$ cat src/rtl/reg_file_param_if.sv
// rtl/reg_file_param_if.sv - bus bundle for the parameterised two-read-port register file
interface reg_file_param_if #(
  parameter int WIDTH  = 32,
  parameter int ADDR_W = 5
);
  logic              we;
  logic [ADDR_W-1:0] waddr;
  logic [WIDTH-1:0]  wdata;
  logic              re_a;
  logic              re_b;
  logic [ADDR_W-1:0] raddr_a;
  logic [ADDR_W-1:0] raddr_b;
  logic [WIDTH-1:0]  rdata_a;
  logic [WIDTH-1:0]  rdata_b;
  logic              rvalid_a;
  logic              rvalid_b;
  logic              clear;
  logic              busy;

  modport master (
    output we, waddr, wdata, re_a, re_b, raddr_a, raddr_b, clear,
    input  rdata_a, rdata_b, rvalid_a, rvalid_b, busy
  );

  modport slave (
    input  we, waddr, wdata, re_a, re_b, raddr_a, raddr_b, clear,
    output rdata_a, rdata_b, rvalid_a, rvalid_b, busy
  );
endinterface

$ cat src/rtl/reg_file_param.sv
// rtl/reg_file_param.sv - register file, one write and two registered read ports, sweep clear
module reg_file_param #(
  parameter int WIDTH    = 32,
  parameter int ADDR_W   = 5,
  parameter int ZERO_REG = 1,
  parameter int BYPASS   = 1
) (
  input  logic              clk,
  input  logic              reset,
  reg_file_param_if.slave   bus
);
  localparam int DEPTH = 2**ADDR_W;

  typedef enum logic {IDLE, SWEEP} state_t;

  state_t            state, state_nxt;
  logic [ADDR_W-1:0] idx, idx_nxt;
  logic              accept;
  logic              sweep_en;
  logic              wr_ok;
  logic [WIDTH-1:0]  mem [DEPTH];
  logic [WIDTH-1:0]  rd_a_val, rd_b_val;
  logic [WIDTH-1:0]  rdata_a, rdata_b;
  logic              rvalid_a, rvalid_b;

  always_ff @(posedge clk or posedge reset) begin
    if (reset) begin
      state <= IDLE;
      idx   <= '0;
    end else begin
      state <= state_nxt;
      idx   <= idx_nxt;
    end
  end

  // Traffic is only accepted in IDLE on an edge that does not start a sweep.
  always_comb begin
    state_nxt = state;
    idx_nxt   = idx;
    accept    = 1'b0;
    sweep_en  = 1'b0;
    case (state)
      IDLE: begin
        if (bus.clear) begin
          state_nxt = SWEEP;
          idx_nxt   = '0;
        end else begin
          accept = 1'b1;
        end
      end
      SWEEP: begin
        sweep_en = 1'b1;
        idx_nxt  = idx + 1'b1;
        if (idx == {ADDR_W{1'b1}}) state_nxt = IDLE;
      end
      default: state_nxt = IDLE;
    endcase
  end

  assign wr_ok = accept && bus.we && !(ZERO_REG != 0 && bus.waddr == '0);

  always_ff @(posedge clk or posedge reset) begin
    if (reset) begin
      for (int i = 0; i < DEPTH; i++) mem[i] <= '0;
    end else if (sweep_en) begin
      mem[idx] <= '0;
    end else if (wr_ok) begin
      mem[bus.waddr] <= bus.wdata;
    end
  end

  // Zero-register override is applied last so it also masks a bypassed write.
  always_comb begin
    rd_a_val = mem[bus.raddr_a];
    if (BYPASS != 0 && wr_ok && bus.waddr == bus.raddr_a) rd_a_val = bus.wdata;
    if (ZERO_REG != 0 && bus.raddr_a == '0) rd_a_val = '0;
  end

  always_comb begin
    rd_b_val = mem[bus.raddr_b];
    if (BYPASS != 0 && wr_ok && bus.waddr == bus.raddr_b) rd_b_val = bus.wdata;
    if (ZERO_REG != 0 && bus.raddr_b == '0) rd_b_val = '0;
  end

  always_ff @(posedge clk or posedge reset) begin
    if (reset) begin
      rdata_a  <= '0;
      rdata_b  <= '0;
      rvalid_a <= 1'b0;
      rvalid_b <= 1'b0;
    end else begin
      rvalid_a <= accept && bus.re_a;
      rvalid_b <= accept && bus.re_b;
      if (accept && bus.re_a) rdata_a <= rd_a_val;
      if (accept && bus.re_b) rdata_b <= rd_b_val;
    end
  end

  assign bus.rdata_a  = rdata_a;
  assign bus.rdata_b  = rdata_b;
  assign bus.rvalid_a = rvalid_a;
  assign bus.rvalid_b = rvalid_b;
  assign bus.busy     = (state == SWEEP);
endmodule

$ cat src/flat_wrapper.sv
// flat-port wrapper written by rule: the top's interface ports become plain ports
module reg_file_param_flat 
#(
  parameter int WIDTH    = 32,
  parameter int ADDR_W   = 5,
  parameter int ZERO_REG = 1,
  parameter int BYPASS   = 1
)
  (clk, reset, bus_we, bus_waddr, bus_wdata, bus_re_a, bus_re_b, bus_raddr_a, bus_raddr_b, bus_clear, bus_rdata_a, bus_rdata_b, bus_rvalid_a, bus_rvalid_b, bus_busy);
  reg_file_param_if #(.WIDTH(WIDTH), .ADDR_W(ADDR_W)) bus_i ();
  input  logic clk;
  input  logic reset;
  input wire logic [$bits(bus_i.we)-1:0] bus_we;
  input wire logic [$bits(bus_i.waddr)-1:0] bus_waddr;
  input wire logic [$bits(bus_i.wdata)-1:0] bus_wdata;
  input wire logic [$bits(bus_i.re_a)-1:0] bus_re_a;
  input wire logic [$bits(bus_i.re_b)-1:0] bus_re_b;
  input wire logic [$bits(bus_i.raddr_a)-1:0] bus_raddr_a;
  input wire logic [$bits(bus_i.raddr_b)-1:0] bus_raddr_b;
  input wire logic [$bits(bus_i.clear)-1:0] bus_clear;
  output wire logic [$bits(bus_i.rdata_a)-1:0] bus_rdata_a;
  output wire logic [$bits(bus_i.rdata_b)-1:0] bus_rdata_b;
  output wire logic [$bits(bus_i.rvalid_a)-1:0] bus_rvalid_a;
  output wire logic [$bits(bus_i.rvalid_b)-1:0] bus_rvalid_b;
  output wire logic [$bits(bus_i.busy)-1:0] bus_busy;
  assign bus_i.we = bus_we;
  assign bus_i.waddr = bus_waddr;
  assign bus_i.wdata = bus_wdata;
  assign bus_i.re_a = bus_re_a;
  assign bus_i.re_b = bus_re_b;
  assign bus_i.raddr_a = bus_raddr_a;
  assign bus_i.raddr_b = bus_raddr_b;
  assign bus_i.clear = bus_clear;
  assign bus_rdata_a = bus_i.rdata_a;
  assign bus_rdata_b = bus_i.rdata_b;
  assign bus_rvalid_a = bus_i.rvalid_a;
  assign bus_rvalid_b = bus_i.rvalid_b;
  assign bus_busy = bus_i.busy;
  reg_file_param #(.WIDTH(WIDTH), .ADDR_W(ADDR_W), .ZERO_REG(ZERO_REG), .BYPASS(BYPASS)) u_core (.clk(clk), .reset(reset), .bus(bus_i));
endmodule
$ cat config.mk
export PLATFORM = asap7
export DESIGN_NAME = reg_file_param_flat
export DESIGN_NICKNAME = d
export VERILOG_FILES = /design/src/rtl/reg_file_param_if.sv /design/src/rtl/reg_file_param.sv /design/src/flat_wrapper.sv
export SDC_FILE = /design/constraint.sdc
export NUM_CORES = 2
export LEC_CHECK = 0
export BUFFER_PORTS_ARGS = -buffer_cell BUFx2_ASAP7_75t_R
export CORE_ASPECT_RATIO = 1.5
export CORE_MARGIN = 0.75
export CORE_UTILIZATION = 60
export CORNER = BC
export DETAILED_ROUTE_END_ITERATION = 10
export GPL_TIMING_DRIVEN = 0
export PLACE_DENSITY = 0.76
export SYNTH_ARGS = -nofsm -noshare
export SYNTH_HDL_FRONTEND = slang
export SYNTH_SLANG_ARGS = --single-unit
$ cat constraint.sdc
# times in ps, capacitances in fF
create_clock -name clk -period 2570 [get_ports clk]
set_input_delay 128.5 -clock clk [delete_from_list [all_inputs] [get_ports clk]]
set_output_delay 128.5 -clock clk [all_outputs]
set_load 2 [all_outputs]
---- After elaboration in Yosys (flattened, before gate mapping) ----
Index checks and enable logic that the tools add are counted.
word-level totals
  memories ................................ 0
  bits in read-only memories .............. 0
  output and inout bits ................... 67
  memory bits (writable) .................. 0
  register bits ........................... 1096
  bits in latches ......................... 0
operators by class
  div/mod/pow operators ................... 0
  equal/unequal tests ..................... 4
  add/sub/neg operators ................... 1
  reduce and logical (&&, ||, !) cells .... 13
  shift-type cells ........................ 0
  order comparisons ....................... 6
  mux-type cells .......................... 25
  multiply operators ...................... 0
  bitwise operators ....................... 7
operators by type and width
  operator                                                                       number
  1024-bit 2-to-1 mux                                                            2
  1024-bit bitwise AND                                                           1
  1024-bit bitwise mux                                                           1
  1024-bit inverter                                                              1
  32-bit binary-select mux with 5-bit select                                     2
  32-bit demux with 5-bit select                                                 2
  32-bit 2-to-1 mux                                                              10
  6-bit greater-or-equal comparator (second input constant)                      4
  5-bit inverter with 6-bit output                                               4
  5-bit logical NOT                                                              3
  6-bit by 1-bit less-than comparator with 1-bit output (second input constant)  2
  5-bit == test                                                                  2
  5-bit case mux with 2 select lines                                             1
  1-bit logical AND                                                              8
  5-bit by 1-bit adder with 5-bit output (second input constant)                 1
  5-bit == test (second input constant)                                          1
  1-bit 2-to-1 mux                                                               5
  5-bit 2-to-1 mux                                                               1
  2-bit inequality test (second input constant)                                  1
  1-bit case mux with 2 select lines                                             1
  2-bit nonzero test                                                             1
  1-bit logical NOT                                                              1
  1-bit inverter                                                                 1

---- Longest topological paths before layout ----
  depth after elaboration ................. 8
  mapped depth ............................ 10
  depth with buffers taken out ............ 7

---- Worst setup path after synthesis ----
OpenSTA, ideal clock, no wires.
  path type ............................... input to register
  start ................................... input bus_waddr[3]
  end ..................................... register u_core.rdata_a[31], in the netlist u_core.bus.rdata_a[31]
  required time ........................... 2555.3 ps
  cell stages on the path ................. 8
  library setup time ...................... 14.7 ps
  arrival time ............................ 292.8 ps
  setup slack ............................. 2262.4 ps
  cell sequence ........................... BUFx6f > OR5x1 > AND4x2 > AND4x2 > AND3x1 > BUFx2 > AO22x1 > AO21x1
on the way
  word-level cells in the longest chain between the ends .. 6
  elaborated cells on any way between the ends .. 7
ends and longest elaborated chain
  what                    line                  text
  start: declaration      flat_wrapper.sv:14    input wire logic [$bits(bus_i.waddr)-1:0] bus_waddr;
  5-bit logical NOT       reg_file_param.sv:60  assign wr_ok = accept && bus.we && !(ZERO_REG != 0 && bus.waddr == '0);
  1-bit logical NOT       reg_file_param.sv:60
  1-bit logical AND       reg_file_param.sv:60
  1-bit logical AND (*)   reg_file_param.sv:75  if (BYPASS != 0 && wr_ok && bus.waddr == bus.raddr_a) rd_a_val = bus.wdata;
  32-bit 2-to-1 mux (*)   reg_file_param.sv:75
  32-bit 2-to-1 mux (*)   reg_file_param.sv:76  if (ZERO_REG != 0 && bus.raddr_a == '0) rd_a_val = '0;
  end signal: assignment  reg_file_param.sv:94  if (accept && bus.re_a) rdata_a <= rd_a_val;
  end: declaration        reg_file_param.sv:23  logic [WIDTH-1:0] rdata_a, rdata_b;
Every way passes the cells marked *; elsewhere a longest branch is shown, timed or not.
A chain may end at the register's enable or synchronous reset.

---- Worst setup path in the final report ----
  start ................................... input bus_raddr_a[1]
  end ..................................... register u_core.rdata_a[11], in the netlist u_core.bus.rdata_a[11]
on the way
  word-level cells in the longest chain between the ends .. 6
  elaborated cells on any way between the ends .. 9
ends and longest elaborated chain
  what                                                    line                  text
  start: declaration                                      flat_wrapper.sv:18    input wire logic [$bits(bus_i.raddr_a)-1:0] bus_raddr_a;
  5-bit inverter with 6-bit output (not written as such)  reg_file_param.sv:74  rd_a_val = mem[bus.raddr_a];
  32-bit binary-select mux with 5-bit select              reg_file_param.sv:74
  32-bit 2-to-1 mux (not written as such) (2 in series)   reg_file_param.sv:74
  32-bit 2-to-1 mux                                       reg_file_param.sv:75
  32-bit 2-to-1 mux (*)                                   reg_file_param.sv:76
Every way passes the cells marked *; elsewhere a longest branch is shown, timed or not. The select of a mux whose other input is x is not followed.

==> impl_metrics.toml <==
[yosys]
synth_comb_area_leader = "compound AO/OA/AOI/OAI gates"
synth_area_leaders = "DFFASRHQNx1 (44%), OA211x2 (9.3%), AO22x1 (7.9%)"
netlist_area_sq_um = 954
yosysWarningCount = 1
yosysTopAreaCellShare = 0.435
synth-compound-area-share = 0.313
synth_fa_ha_area_frac = 0
synth.distinct_cells = 37
synthXorXnorAreaFrac = 0.00218
synth-seq-cells = 1096
synth_area_leader_cell = "DFFASRHQNx1"
synth_cells = 7030
synth-simple-area-share = 0.138
synth_area_per_cell_sq_um = 0.136
synth-seq-area-share = 0.435

[setup_path]
cp.required_ps = 2643
r2r-end = "u_core.bus.rdata_a[7]$_DFFE_PP0P_"
timing.critical_path.from = "bus_raddr_a[1]"
r2r_slack_ps = 2244
critPathLaunchType = "primary input"
r2r_cells = 7
end_kind = "flip-flop"
cp_max_fo = 10
crit_arrival_ps = 446
r2r-start = "u_core.bus.busy$_DFF_PP0_"
critPathKind = "in -> reg"

[power]
p_per_area_nw_per_um2 = 1270
ir_drop_v = 0.00179
p_leak_nw = 539

[timing]
skew_ps = 12.6
max_slew_margin = 0.470
timing.fmax_mhz = 2680
finalSetupTns_ps = 0
rsz0062_at_grt = "false"
tightest_slew_ps = 170
slew_violations = 0
hold_violations = 0
min_period_ps = 373
setup_viol = 0
post-route-period-util = 0.145

[grt]
grt_pass1_wl_um = 64900
grt_use_m2 = 0.550
grt.busiest_layer = "M3"
grt_usage = 0.349
grt_start_max_net_pins = 60
use_m3 = 0.595
grt_pass1_vias = 76500
grtUsagem4 = 0.243
grt_overflow = 0

[floorplan]
die-width_um = 34.1
coreArea_sq_um = 1580
design.die.area_sq_um = 1710
num_rows = 180
ios = 120
fp.dieH_um = 50.3
start_util = 0.604

[clock_tree]
htree_levels = 2
cts_resized = 0
cts.clk_slew.worst_paths_ps = 14
clk_latency_ps = 91
root_buffer = "BUFx16f"
tritoncts = "built"
post-cts-setup-buffers = 0
cts_num_sinks = 1096
cts_buffers = 53
cts_hold_buffers = 0
clk_path_buf_depth = 3

[placement]
placed_area_sq_um = 1030
hpwlAfterDp_um = 38000
globalplace.congestion = 0.832
portBuffers = 114

[cells_and_area]
fin_area_sq_um = 1060
fillers = 8556
diodes = 0
fin_nets = 8369
layout_common_cells = "INVx1 (1105), DFFASRHQNx1 (1096), TIEHIx1 (1096), BUFx2 (803), NAND2x1 (778)"
final_common_cell = "INVx1"
syn_to_final_growth_pct = 11.1
drive_above_1_share = 0.260

[route]
first_iter_violations = 4364
vias = 96700
post_drt_via_cell_ratio = 11.0
wl_um = 52200
wl_per_cell_um = 5.92
final_antenna_net_count = 0
dr.pass1.iters = 6
drc = 0

[hold_path]
hold_path_class = "in -> async"

[run_status]
status = "completed"

[job]
maxCapViolations = 0
==> metrics by stage <==
stage	instances	utilization	hold slack [ps]	worst slack, ps	power [mW]
2_1_floorplan	8125	-	38.7	319	0.651
3_3_place_gp	8690	0.648	40.4	-437	0.763
3_5_place_dp	8712	0.652	40.1	2141	0.765
4_1_cts	8807	0.671	36.3	2225	1.31
5_1_grt	8807	0.671	38.5	2215	1.34
6_report	8807	0.671	38.8	2197	1.35
==> final cells by class <==
type,count,area [sq um],share of cell area
buffer,760,57.2,0.0540
clock buffer,74,26.7,0.0252
clock inverter,21,2.41,0.00227
inverter,1112,48.8,0.0460
multi-input combinational,4061,433,0.408
sequential,1096,415,0.392
tap,451,13.2,0.0124
tie,1096,47.9,0.0452
timing repair buffer,136,15.4,0.0145
==> registers in the layout, summed over array words and instances, names as in the netlist <==
register             count
u_core.bus.busy          1
u_core.bus.rdata_a      32
u_core.bus.rdata_b      32
u_core.bus.rvalid_a      1
u_core.bus.rvalid_b      1
u_core.idx               5
u_core.mem            1024
==> worst max path at each step <==
stage / endpoint / cells past startpoint
after floorplan: u_core.bus.busy$_DFF_PP0_ / 1
after global placement: u_core.mem[196]$_DFFE_PP0P_ / 2
after detailed placement: u_core.bus.rdata_a[9]$_DFFE_PP0P_ / 9
after CTS: u_core.bus.rdata_a[9]$_DFFE_PP0P_ / 9
after global routing: u_core.bus.rdata_a[9]$_DFFE_PP0P_ / 9
final: u_core.bus.rdata_a[11]$_DFFE_PP0P_ / 9
==> routing by layer <==
layer  routed length (um)  vias to the layer above
M3                  20700                    16000
M2                   9110                    48200
M5                   8680                      931
M7                    961                        -
M1                      -                    26300
M4                  11700                     4987
M6                   1050                      224
==> worst max-delay path: stages <==
cell,delay (ps)
BUFx2,16
INVx1,10
BUFx2,35
BUFx2,47
BUFx2,46
OA211x2,38
OR5x1,29
AO221x1,38
AO21x1,23
==> synthesized netlist by cell type, drive strengths merged <==
cell type and n:
BUF 760, AND5 4, OA211 762, OR2 6, XOR2 1, AO222 20, NAND2 778, XNOR2 12
AND2 149, AO22 572, AO221 50, AOI211 31, AO21 438, AND3 65, OA21 205, NOR2 222
OA33 8, OR3 86, TIEHI 1, OA22 2, AOI21 4, AOI22 4, AOI221 10, AO32 468
DFFASRHQN 1096, AND4 26, INV 1112, OR4 110, OR5 28
==> power by group <==
part	internal [mW]	switching (mW)
clock network	0.318	0.249
registers	0.390	0.0135
logic	0.116	0.264
total	0.824	0.526
==> cells by family after synthesis <==
kind of cell    after synthesis
buf+inv                    1872
other cells                   1
simple gates               1474
flops                      1096
compound gates             2574
xor+xnor                     13
Power figures use the tool's default switching activity.
